===== config.mk =====
export PLATFORM = ihp-sg13g2
export DESIGN_NAME = motoro3_gate_driver
export DESIGN_NICKNAME = d
export VERILOG_FILES = /design/src/rtl/motoro3_gate_driver.sv
export SDC_FILE = /design/constraint.sdc
export NUM_CORES = 1
export LEC_CHECK = 0
export BUFFER_PORTS_ARGS = -buffer_cell sg13g2_buf_2
export CAP_MARGIN = 20
export CORE_ASPECT_RATIO = 1.4
export CORE_MARGIN = 22
export CORE_UTILIZATION = 25
export DETAILED_ROUTE_END_ITERATION = 8
export GPL_ROUTABILITY_DRIVEN = 0
export PLACE_DENSITY = 0.51
export SLEW_MARGIN = 15
export SYNTH_ARGS = -nofsm -noshare
export SYNTH_HDL_FRONTEND = slang
export SYNTH_SLANG_ARGS = --single-unit

===== constraint.sdc =====
create_clock -name clk -period 1.5 [get_ports clk]
set_clock_uncertainty 0.2 [all_clocks]
set_input_delay 0.3 -clock clk [delete_from_list [all_inputs] [get_ports clk]]
set_output_delay 0.3 -clock clk [all_outputs]
set_load 0.02 [all_outputs]

===== src/rtl/motoro3_gate_driver.sv =====
// Six-output gate driver for the motoro3 six-step sequencer: per-phase dead-time FSMs plus a
// latched over-current shutdown. Define MOTORO3_GD_SYNC_RECT_EN for synchronous rectification.
module motoro3_gate_driver #(
  parameter int unsigned DEAD_CYC = 20,
  parameter int unsigned DT_W     = 8
) (
  input  logic       clk,
  input  logic       rst,
  input  logic       pwm,
  input  logic       aE,
  input  logic       aH1_L0,
  input  logic       bE,
  input  logic       bH1_L0,
  input  logic       cE,
  input  logic       cH1_L0,
  input  logic [3:0] m3step,
  input  logic       ocp,
  input  logic       fault_clr,
  output logic       aHS,
  output logic       aLS,
  output logic       bHS,
  output logic       bLS,
  output logic       cHS,
  output logic       cLS,
  output logic       gd_fault,
  output logic       gd_ready
);

  typedef enum logic [1:0] {StIdle, StHigh, StLow, StDead} phase_st_e;

  localparam logic [DT_W-1:0] DeadLoad = DT_W'(DEAD_CYC - 1);

  phase_st_e       state_q [3];
  phase_st_e       state_d [3];
  logic [DT_W-1:0] cnt_q   [3];
  logic [DT_W-1:0] cnt_d   [3];
  logic [2:0]      hs_q, hs_d;
  logic [2:0]      ls_q, ls_d;
  logic            ocp_meta_q, ocp_sync_q;
  logic            gd_fault_q, gd_fault_d;

  logic [2:0] en, lvl;
  logic [2:0] req_h, req_l;
  logic       step_ok;
  logic       force_dead;

  assign en      = {cE, bE, aE};
  assign lvl     = {cH1_L0, bH1_L0, aH1_L0};
  assign step_ok = (m3step != 4'd0) && (m3step <= 4'd6);
  // Hold every phase in DEAD from the first synchronised ocp until the fault is cleared, so
  // the dead time restarts from the clearing edge.
  assign force_dead = ocp_sync_q | gd_fault_q;

  always_comb begin
    req_h = '0;
    req_l = '0;
    for (int i = 0; i < 3; i++) begin
      if (step_ok && !gd_fault_q) begin
        req_h[i] = en[i] & lvl[i] & pwm;
`ifdef MOTORO3_GD_SYNC_RECT_EN
        req_l[i] = en[i] & (~lvl[i] | ~pwm);
`else
        req_l[i] = en[i] & ~lvl[i];
`endif
      end
    end
  end

  always_comb begin
    gd_fault_d = gd_fault_q;
    if (!gd_fault_q && ocp_sync_q) begin
      gd_fault_d = 1'b1;
    end else if (gd_fault_q && fault_clr && !ocp_sync_q) begin
      gd_fault_d = 1'b0;
    end
  end

  always_comb begin
    hs_d = '0;
    ls_d = '0;
    for (int i = 0; i < 3; i++) begin
      state_d[i] = state_q[i];
      cnt_d[i]   = cnt_q[i];
      case (state_q[i])
        StIdle: begin
          if (req_h[i]) begin
            state_d[i] = StHigh;
          end else if (req_l[i]) begin
            state_d[i] = StLow;
          end
        end
        StHigh: begin
          if (!req_h[i]) begin
            state_d[i] = StDead;
            cnt_d[i]   = DeadLoad;
          end
        end
        StLow: begin
          if (!req_l[i]) begin
            state_d[i] = StDead;
            cnt_d[i]   = DeadLoad;
          end
        end
        StDead: begin
          if (cnt_q[i] != '0) begin
            cnt_d[i] = cnt_q[i] - DT_W'(1);
          end else if (req_h[i]) begin
            state_d[i] = StHigh;
          end else if (req_l[i]) begin
            state_d[i] = StLow;
          end else begin
            state_d[i] = StIdle;
          end
        end
        default: begin
          state_d[i] = StDead;
          cnt_d[i]   = DeadLoad;
        end
      endcase
      if (force_dead) begin
        state_d[i] = StDead;
        cnt_d[i]   = DeadLoad;
      end
      // Gate outputs are registered copies of the next state, so HS/LS can never overlap.
      hs_d[i] = (state_d[i] == StHigh);
      ls_d[i] = (state_d[i] == StLow);
    end
  end

  always_ff @(posedge clk) begin
    if (rst) begin
      for (int i = 0; i < 3; i++) begin
        state_q[i] <= StDead;
        cnt_q[i]   <= DeadLoad;
      end
      hs_q       <= '0;
      ls_q       <= '0;
      ocp_meta_q <= 1'b0;
      ocp_sync_q <= 1'b0;
      gd_fault_q <= 1'b0;
    end else begin
      for (int i = 0; i < 3; i++) begin
        state_q[i] <= state_d[i];
        cnt_q[i]   <= cnt_d[i];
      end
      hs_q       <= hs_d;
      ls_q       <= ls_d;
      ocp_meta_q <= ocp;
      ocp_sync_q <= ocp_meta_q;
      gd_fault_q <= gd_fault_d;
    end
  end

  assign aHS      = hs_q[0];
  assign aLS      = ls_q[0];
  assign bHS      = hs_q[1];
  assign bLS      = ls_q[1];
  assign cHS      = hs_q[2];
  assign cLS      = ls_q[2];
  assign gd_fault = gd_fault_q;
  assign gd_ready = (state_q[0] != StDead) && (state_q[1] != StDead) && (state_q[2] != StDead);

endmodule


==> impl_metrics.env, run 1 <==
export IMPL_yosysSeqAreaShare=0.475
export IMPL_drt_pass1_iter_count=4
export IMPL_intPower_mw=1.88
export IMPL_maxCapViolations=0
export IMPL_chipWidth_um=151
export IMPL_synth_cell_types=28
export IMPL_syn_area_um2=4030
export IMPL_power_share_sequential=0.625
export IMPL_tritoncts="done"
export IMPL_p_total_mw=2.25
export IMPL_cts_htree_levels=3
export IMPL_yosys_area_top_type="dfrbpq_1"
export IMPL_io_pins=23
export IMPL_yosysMostFrequentCell="dfrbpq_1"
export IMPL_num_rows=39
export IMPL_worstSetupStartpointType="primary input"
export IMPL_max_freq_mhz=731
export IMPL_ys_top_cells_by_area="dfrbpq_1 (47%), o21ai_1 (7.0%), a21oi_1 (5.6%)"
export IMPL_die_y_um=194
export IMPL_maxSlewViolCount=0
export IMPL_placed_area_um2=4710
export IMPL_ir_worst_vdd_v=0.00234
export IMPL_clockBufferDepth=2
export IMPL_antenna_found_initial=0
export IMPL_holdWs_ns=0.0600
export IMPL_drcViolationCount=0
export IMPL_final_area_um2=4930
export IMPL_vias=2078
export IMPL_route_metal4_wl_um=355
export IMPL_drv_fanout=0
export IMPL_grt_max_degree=9
export IMPL_ant_nets=0
export IMPL_arrival_ns=1.22
export IMPL_grt_pass1_wl_mm=12.5
export IMPL_worstSetupEndpointType="flip-flop"
export IMPL_status="completed"
export IMPL_ys_ff_latch=39
export IMPL_initial_utilization=0.255
export IMPL_yosys_most_used_dff="dfrbpq_1"
export IMPL_nets=375
export IMPL_maxSlewHeadroom=0.903
export IMPL_max_slew_worst_pin_slew_ns=0.244
export IMPL_syn2layout_area_growth_pct=22.4
export IMPL_p_leak_nw=690
export IMPL_pwr_share_comb=0.056
export IMPL_hold_class="reg2reg"
export IMPL_clk_latency_ns=0.17
export IMPL_wire_per_inst_um=21.4
export IMPL_nFillCells=1091
export IMPL_finalCritPeriodShare=0.912
export IMPL_grt_pass1_vias=2007
export IMPL_syn_inst=263
export IMPL_cts_hold_buf=0
export IMPL_synth_commonest_cells="dfrbpq_1 (39), o21ai_1 (31), a21oi_1 (25)"
export IMPL_wirelength_mm=7.68
export IMPL_drt_metal2_wl_mm=4.03
export IMPL_finalSetupTns_ns=0
export IMPL_gr_total_overflow=0
export IMPL_power_switching_mw=0.366
export IMPL_cts_sinks=39
export IMPL_yosys_warnings=3
export IMPL_cts_resized=0
export IMPL_avgViaCountPerCell=5.79
export IMPL_die_area_um2=29400
export IMPL_p_clk_frac=0.319
export IMPL_postCtsSetupBuffers=0
export IMPL_taps=0
export IMPL_syn_avg_cell_area_um2=15.3
export IMPL_track_usage=0.0391
export IMPL_setup_viol=0
export IMPL_dp_hpwl_mm=6.09
export IMPL_worstPathMaxFanout=6
export IMPL_finalHoldViolations=0
export IMPL_wl_metal3_mm=3.30
export IMPL_core_um2=15800
export IMPL_antennaDiodeCount=0
export IMPL_swShare=0.163
export IMPL_drt_iter0_markers=102
export IMPL_root_buffer="buf_8"
export IMPL_cp_required_ns=1.35
export IMPL_rsz0062_at_grt="no"
export IMPL_critical_path_class="in2reg"
export IMPL_synthDominantCellAreaShare=0.475
export IMPL_drive_gt1_frac=0.128
export IMPL_io_buffers=22
export IMPL_cts_buffers=9
export IMPL_finalCriticalPeriod_ns=1.37
export IMPL_clkTransAtPathRegs_ns=0.03
export IMPL_power_density_nw_per_um2=457
## cell usage in the layout, fill, tap and decap left out
| cell type | Yosys | routed |
|---|---|---|
| a21o_1 | 9 | 9 |
| a21oi_1 | 25 | 25 |
| a221oi_1 | 6 | 6 |
| a22oi_1 | 5 | 5 |
| and2_1 | 9 | 9 |
| and3_1 | 5 | 5 |
| buf_1 | 4 | 28 |
| buf_2 | 4 | 25 |
| buf_4 | 1 | 4 |
| buf_8 | 0 | 9 |
| dfrbpq_1 | 39 | 39 |
| inv_1 | 16 | 17 |
| nand2_1 | 19 | 19 |
| nand2b_1 | 10 | 10 |
| nand3_1 | 8 | 8 |
| nand3b_1 | 3 | 3 |
| nand4_1 | 5 | 5 |
| nor2_1 | 20 | 20 |
| nor2b_1 | 8 | 8 |
| nor3_1 | 13 | 13 |
| nor3_2 | 4 | 4 |
| nor4_1 | 5 | 5 |
| nor4_2 | 3 | 3 |
| o21ai_1 | 31 | 31 |
| or2_1 | 5 | 5 |
| or3_1 | 1 | 1 |
| or4_1 | 3 | 3 |
| or4_2 | 1 | 1 |
| tiehi | 1 | 39 |
## state kept, by name (all words and copies together) (netlist names)
signal and count:
ocp_meta_q 1, state_q 6, cnt_q 24, ls_q 3
hs_q 3, ocp_sync_q 1, gd_fault 1
## cell families (layout without fill, tap and decap cells)
group | count (synthesis) | after routing | synth area share
other | 1 | 39 | 0.00180
buffers and inverters | 25 | 83 | 0.0415
and+or+nand+nor | 122 | 122 | 0.292
DFF | 39 | 39 | 0.475
AOI/OAI and AO/OA | 76 | 76 | 0.190
## metal layers
metal,track usage,vias up,share of wire
Metal5,0,-,0
Metal1,-,1129,-
Metal3,0.0556,50,0.43
Metal4,0.000485,0,0.046
Metal2,0.108,899,0.52
## through the flow
| stage | worst slack, ns | std cells | util |
|---|---|---|---|
| 3_3_place_gp | -0.0381 | 349 | 0.298 |
| 4_1_cts | 0.0932 | 359 | 0.312 |
| 5_1_grt | 0.0180 | 359 | 0.312 |
| 2_1_floorplan | 0.158 | 301 | - |
| 3_5_place_dp | -0.0369 | 349 | 0.298 |
| 6_report | 0.132 | 359 | 0.312 |
## power groups by stage
| stage | clock network (mW) | logic, mW | registers (mW) |
|---|---|---|---|
| final | 0.718 | 0.126 | 1.41 |
| after global routing | 0.790 | 0.143 | 1.41 |
| after CTS | 0.748 | 0.126 | 1.41 |
| after detailed placement | 0 | 0.125 | 1.42 |
| after global placement | 0 | 0.124 | 1.42 |
| after floorplan | 0 | 0.0735 | 1.42 |
## final timing paths
kind	startpoint	to	slack, ns	cells after the start
worst min-delay path	ocp_meta_q$_SDFF_PP0_	ocp_sync_q$_SDFF_PP0_	0.06	1
worst max-delay path	m3step[2]	hs_q[2]$_SDFF_PP0_	0.13	6
worst max register to register	gd_fault$_SDFFE_PP0P_	cnt_q[0][9]$_SDFFE_PP1P_	0.16	6
worst min register to register	ocp_meta_q$_SDFF_PP0_	ocp_sync_q$_SDFF_PP0_	0.06	1
## final cells by class
class	instances	area [um^2]	share of cell area
inverters	16	87.1	0.0177
repair buffers	57	488	0.0990
flip-flops and latches	39	1910	0.388
clock inverters	1	5.44	0.00110
clock buffers	9	212	0.0431
tie cells	39	283	0.0574
multi-input cells	198	1940	0.394
## critical path, cell delays in order
cell and delay [ns]:
buf_2 0.06, and3_1 0.13, nor3_2 0.20, nand4_1 0.18
a22oi_1 0.18, and3_1 0.16
Note: power is estimated with default switching activity, not from simulation.
==> run 2, diff against run 1 <==
Settings changed: ABC_AREA set to 1, CTS_CLUSTER_SIZE set to 4.
==> run 2 against run 1 <==
  * Synthesized cell count grew 13%
  * Critical path depth rose by 4
  * Design area grew 0.66%
  * Combinational power increased by 4%
  * Sequential share of layout area fell by 0.15 points
  * Die area hardly changed
  * Global-route usage decreased by 0.31 points
  * Hold slack gained 0.0066 ns
  * Cell count rose by 9.5%
  * Non-clock buffer count is 6 lower
  * Critical endpoint is now cnt_q[0][20]$_SDFFE_PP1P_
  * Largest cell class is now registers
  * Largest power group unchanged
==> impl_metrics.env, run 2 <==
export IMPL_antennaDiodeCount=0
export IMPL_grt_max_degree=9
export IMPL_drt_metal2_wl_mm=4.10
export IMPL_rrSetupSlack_ns=0.09
export IMPL_root_buffer="buf_8"
export IMPL_yosys_warnings=3
export IMPL_largest_register="cnt_q"
export IMPL_drive_gt1_frac=0.168
export IMPL_worstSetupStartpointType="flip-flop"
export IMPL_p_leak_nw=687
export IMPL_ir_worst_vdd_v=0.00638
export IMPL_cp_required_ns=1.35
export IMPL_cts_htree_levels=3
export IMPL_syn_avg_cell_area_um2=13.6
export IMPL_crit_buf_inv=2
export IMPL_maxCapViolations=0
export IMPL_ant_nets=0
export IMPL_finalCriticalPeriod_ns=1.41
export IMPL_track_usage=0.0360
export IMPL_arrival_ns=1.27
export IMPL_clk_latency_ns=0.18
export IMPL_finalHoldViolations=0
export IMPL_drt_iter0_markers=76
export IMPL_critical_path_class="reg2reg"
export IMPL_maxSlewViolCount=0
export IMPL_maxSlewHeadroom=0.912
export IMPL_min_to="ocp_sync_q$_SDFF_PP0_"
export IMPL_vias=2024
export IMPL_avgViaCountPerCell=5.15
export IMPL_status="completed"
export IMPL_ys_top_cells_by_area="dfrbpq_1 (47%), nand2_1 (11%), nand3_1 (7.7%)"
export IMPL_max_slew_worst_pin_slew_ns=0.219
export IMPL_wl_metal3_mm=3.03
export IMPL_finalCritPeriodShare=0.943
export IMPL_cts_buffers=9
export IMPL_biggestRegsByFlops="cnt_q: 24 flops, state_q: 6 flops"
export IMPL_worstSetupPathDepth=10
export IMPL_power_density_nw_per_um2=457
export IMPL_whs_path_depth=1
export IMPL_holdWs_ns=0.0666
export IMPL_r2r_end="cnt_q[0][20]$_SDFFE_PP1P_"
export IMPL_worstSetupEndpointType="flip-flop"
export IMPL_worstPathCellList="nor2_2 > nand2_1 > nor3_1 > buf_2 > nand3_1 > nand2_2 > nor2_2 > buf_1 > nand2_1 > nand3_1"
export IMPL_setup_viol=0
export IMPL_cpMaxStageDelayCell="dfrbpq_1"
export IMPL_tritoncts="done"
export IMPL_yosys_most_used_dff="dfrbpq_1"
export IMPL_max_freq_mhz=707
export IMPL_reg2reg_from="gd_fault$_SDFFE_PP0P_"
export IMPL_syn2layout_area_growth_pct=23.1
export IMPL_nFillCells=1116
export IMPL_ys_ff_latch=39
export IMPL_die_area_um2=29400
export IMPL_chipWidth_um=151
export IMPL_synth_cell_types=20
export IMPL_io_pins=23
export IMPL_synthDominantCellAreaShare=0.474
export IMPL_cts_sinks=39
export IMPL_clockBufferDepth=2
export IMPL_dp_hpwl_mm=5.82
export IMPL_layout_commonest_cell="nand2_1"
export IMPL_drv_fanout=0
export IMPL_finalSetupTns_ns=0
export IMPL_wire_per_inst_um=18.4
export IMPL_core_um2=15800
export IMPL_wirelength_mm=7.24
export IMPL_hold_class="reg2reg"
export IMPL_final_cell_mix="nand2_1 (59), tiehi (39), inv_1 (37), nor2_1 (37), dfrbpq_1 (36)"
export IMPL_die_y_um=194
export IMPL_drt_pass1_iter_count=4
export IMPL_min_from="ocp_meta_q$_SDFF_PP0_"
export IMPL_syn_area_um2=4030
export IMPL_synth_commonest_cells="nand2_1 (60), dfrbpq_1 (39), inv_1 (38), nor2_1 (38), nand3_1 (34)"
export IMPL_yosysMostFrequentCell="nand2_1"
export IMPL_syn_inst=296
export IMPL_worstPathMaxFanout=8
export IMPL_num_rows=39
export IMPL_nets=409
export IMPL_drcViolationCount=0
export IMPL_rsz0062_at_grt="yes"
export IMPL_yosysSeqAreaShare=0.474
export IMPL_cts_hold_buf=0
export IMPL_largest_register_ffs=24
export IMPL_io_buffers=22
export IMPL_antenna_found_initial=0
export IMPL_gr_total_overflow=0
export IMPL_critPathTopFamily="simple AND/OR/NAND/NOR gates"
export IMPL_clkTransAtPathRegs_ns=0.03
export IMPL_grt_pass1_vias=1997
export IMPL_yosys_area_top_type="dfrbpq_1"
export IMPL_taps=0
export IMPL_reg2reg_depth=10
export IMPL_initial_utilization=0.255
export IMPL_grt_pass1_wl_mm=11.7
export IMPL_route_metal4_wl_um=109
export IMPL_slowest_delay_ns=0.20
## run 2: logic make-up after synthesis
| group | share of synthesized area |
|---|---|
| XOR/XNOR | 0.0144 |
| other | 0.00180 |
| buffers and inverters | 0.0549 |
| flip-flops | 0.474 |
| AO/OA/AOI/OAI | 0.0630 |
| AND/OR/NAND/NOR | 0.392 |
## run 2: routing by layer
metal	share of wire	global-route usage
Metal2	0.57	0.0994
Metal3	0.42	0.0514
Metal4	0.015	0
Metal5	0	0
## run 2: final cells by class
class | instances | area (um^2) | area share
clock buffer | 9 | 212 | 0.0428
clock inverter | 1 | 5.44 | 0.00110
inverter | 38 | 210 | 0.0424
multi-input combinational | 216 | 1900 | 0.383
sequential | 39 | 1920 | 0.386
tie | 39 | 283 | 0.0571
timing repair buffer | 51 | 435 | 0.0878
## run 2: metrics by stage
| stage | cells | total power [mW] | setup WS [ns] | util | instance area (um^2) |
|---|---|---|---|---|---|
| floorplan | 334 | 1.51 | 0.134 | - | 4310 |
| finish | 393 | 2.27 | 0.0856 | 0.314 | 4960 |
| CTS | 386 | 2.30 | 0.0525 | 0.310 | 4890 |
| detailed placement | 376 | 1.55 | -0.0712 | 0.296 | 4670 |
| global route | 393 | 2.36 | -0.0278 | 0.314 | 4960 |
| global placement | 376 | 1.55 | -0.0383 | 0.296 | 4670 |
## run 2: worst reg2reg max path, delay by kind of cell, from the launching register on
family,cells,stage delay [ns]
buf+inv,2,0.21
flops,1,0.20
simple gates,8,0.69
## run 2: what timing repair did
action | in CTS | in global routing
hold endpoints to repair | 0 | 0
setup buffers | 0 | 7
gates resized for setup | 0 | 8
setup endpoints to repair | 0 | 15
## run 2: how the worst max path moves through the flow
| stage | start | to |
|---|---|---|
| after floorplan | m3step[3] | ls_q[0]$_SDFF_PP0_ |
| after global placement | m3step[3] | cnt_q[0][22]$_SDFFE_PP0P_ |
| after detailed placement | m3step[1] | cnt_q[0][17]$_SDFFE_PP1P_ |
| after CTS | state_q[0][4]$_SDFF_PP1_ | gd_ready |
| after global routing | gd_fault$_SDFFE_PP0P_ | cnt_q[0][13]$_SDFFE_PP0P_ |
| final | gd_fault$_SDFFE_PP0P_ | cnt_q[0][20]$_SDFFE_PP1P_ |
## run 2: power breakdown
part	internal (mW)	switching, mW	total (mW)
Combinational	0.0544	0.0762	0.131
Sequential	1.40	0.0149	1.41
Clock	0.442	0.279	0.722
Total	1.90	0.371	2.27
==> run 3, diff against run 2 <==
Settings changed: BUFFER_PORTS_ARGS -buffer_cell sg13g2_buf_2 to -buffer_cell sg13g2_buf_4.
==> run 3 against run 2 <==
  * Routed wire length shrank 2.2%
  * First-iteration DRC count is 7.9% higher
  * Sequential share of layout area shrank 1.1 points
  * Setup slack improved by 0.025 ns
  * Critical path depth fell by 1
  * Via count decreased by 2.2%
  * Power up 0.24%
  * Largest cell class is now multi-input combinational cells
==> impl_metrics.env, run 3 (synthesis results as in run 2) <==
export IMPL_max_freq_mhz=720
export IMPL_maxSlewViolCount=0
export IMPL_clkTransAtPathRegs_ns=0.03
export IMPL_chipWidth_um=151
export IMPL_setup_viol=0
export IMPL_grt_pass1_vias=1968
export IMPL_antennaDiodeCount=0
export IMPL_root_buffer="buf_8"
export IMPL_cp_required_ns=1.35
export IMPL_gr_total_overflow=0
export IMPL_status="completed"
export IMPL_p_leak_nw=684
export IMPL_maxSlewHeadroom=0.911
export IMPL_drv_fanout=0
export IMPL_io_pins=23
export IMPL_syn2layout_area_growth_pct=26.5
export IMPL_initial_utilization=0.255
export IMPL_finalCritPeriodShare=0.927
export IMPL_io_buffers=22
export IMPL_wl_metal3_mm=3.06
export IMPL_grt_max_degree=9
export IMPL_cts_sinks=39
export IMPL_finalSetupTns_ns=0
export IMPL_final_area_um2=5100
export IMPL_die_area_um2=29400
export IMPL_grt_use_metal3=0.0533
export IMPL_finalCriticalPeriod_ns=1.39
export IMPL_antenna_found_initial=0
export IMPL_track_usage=0.0355
export IMPL_clk_latency_ns=0.17
export IMPL_die_y_um=194
export IMPL_biggestRegsByFlops="cnt_q: 24 flops, state_q: 6 flops"
export IMPL_drt_metal2_wl_mm=3.88
export IMPL_tritoncts="done"
export IMPL_maxCapViolations=0
export IMPL_cts_buffers=9
export IMPL_rrSetupSlack_ns=0.11
export IMPL_drcViolationCount=0
export IMPL_vias=1979
export IMPL_hold_class="reg2reg"
export IMPL_ant_nets=0
export IMPL_worstPathMaxFanout=8
export IMPL_drt_pass1_iter_count=4
export IMPL_worstSetupEndpointType="flip-flop"
export IMPL_worstSetupStartpointType="flip-flop"
export IMPL_drive_gt1_frac=0.177
export IMPL_grt_pass1_wl_mm=11.6
export IMPL_holdWs_ns=0.0591
export IMPL_wire_per_inst_um=18.2
export IMPL_dp_hpwl_mm=5.71
export IMPL_wirelength_mm=7.08
export IMPL_core_um2=15800
export IMPL_largest_register="cnt_q"
export IMPL_grt_busiest_layer="Metal2"
export IMPL_ir_worst_vdd_v=0.00365
export IMPL_max_slew_worst_pin_slew_ns=0.222
export IMPL_final_cell_mix="nand2_1 (58), tiehi (39), inv_1 (37), dfrbpq_1 (37), nor2_1 (35)"
export IMPL_use_metal4=0
export IMPL_largest_register_ffs=24
export IMPL_arrival_ns=1.24
export IMPL_avgViaCountPerCell=5.07
export IMPL_route_metal4_wl_um=135
export IMPL_power_density_nw_per_um2=446
export IMPL_clockBufferDepth=2
export IMPL_cts_htree_levels=3
export IMPL_finalHoldViolations=0
export IMPL_placed_area_um2=4810
export IMPL_grt_use_metal2=0.0945
export IMPL_taps=0
export IMPL_drt_iter0_markers=82
export IMPL_layout_commonest_cell="nand2_1"
export IMPL_nFillCells=1092
export IMPL_num_rows=39
export IMPL_nets=406
export IMPL_critical_path_class="reg2reg"
## run 3: routing by layer
layer | up-vias | part of all wire
Metal5 | - | 0
Metal4 | 0 | 0.019
Metal3 | 14 | 0.43
Metal2 | 834 | 0.55
Metal1 | 1131 | -
## run 3: final cells by class
cell class / count / area (um^2) / share of cell area
Clock buffer: 9 / 212 / 0.0416
Clock inverter: 1 / 5.44 / 0.00107
Inverter: 38 / 210 / 0.0413
Multi-Input combinational cell: 216 / 1920 / 0.377
Sequential cell: 39 / 1910 / 0.375
Tie cell: 39 / 283 / 0.0555
Timing Repair Buffer: 48 / 550 / 0.108
## run 3: what timing repair did
| action | in CTS | in global routing |
|---|---|---|
| gates resized for setup | 0 | 12 |
| setup buffers | 0 | 3 |
| endpoints found under the setup margin | 0 | 17 |
| hold buffers | 0 | 0 |
## run 3: per-stage QoR
step | worst slack (ns) | util | total power, mW | std cells
floorplan | 0.134 | - | 1.51 | 334
global placement | -0.0687 | 0.305 | 1.56 | 377
detailed placement | -0.0861 | 0.305 | 1.56 | 377
CTS | 0.0326 | 0.319 | 2.30 | 387
global route | -0.00383 | 0.323 | 2.37 | 390
finish | 0.110 | 0.323 | 2.27 | 390
## run 3: where the power goes
group | switching, mW | total, mW | internal (mW)
Combinational | 0.0775 | 0.141 | 0.0634
Clock | 0.275 | 0.718 | 0.442
Sequential | 0.0147 | 1.41 | 1.40
## run 3: final timing paths
check,endpoint,startpoint,cells after the start
setup / recovery,cnt_q[0][18]$_SDFFE_PP0P_,cnt_q[0][16]$_SDFFE_PP1P_,9
hold / removal,ocp_sync_q$_SDFF_PP0_,ocp_meta_q$_SDFF_PP0_,1
setup reg to reg,cnt_q[0][18]$_SDFFE_PP0P_,cnt_q[0][16]$_SDFFE_PP1P_,9
hold reg to reg,ocp_sync_q$_SDFF_PP0_,ocp_meta_q$_SDFF_PP0_,1
## run 3: critical path, cell delays in order (launching register included)
cell      delay [ns]
dfrbpq_1        0.20
nor2_2          0.09
nand4_1         0.16
nor3_2          0.16
nand3_1         0.11
nand2_2         0.09
nor2_2          0.10
nor2_1          0.07
nor2_1          0.04
nor2_1          0.05
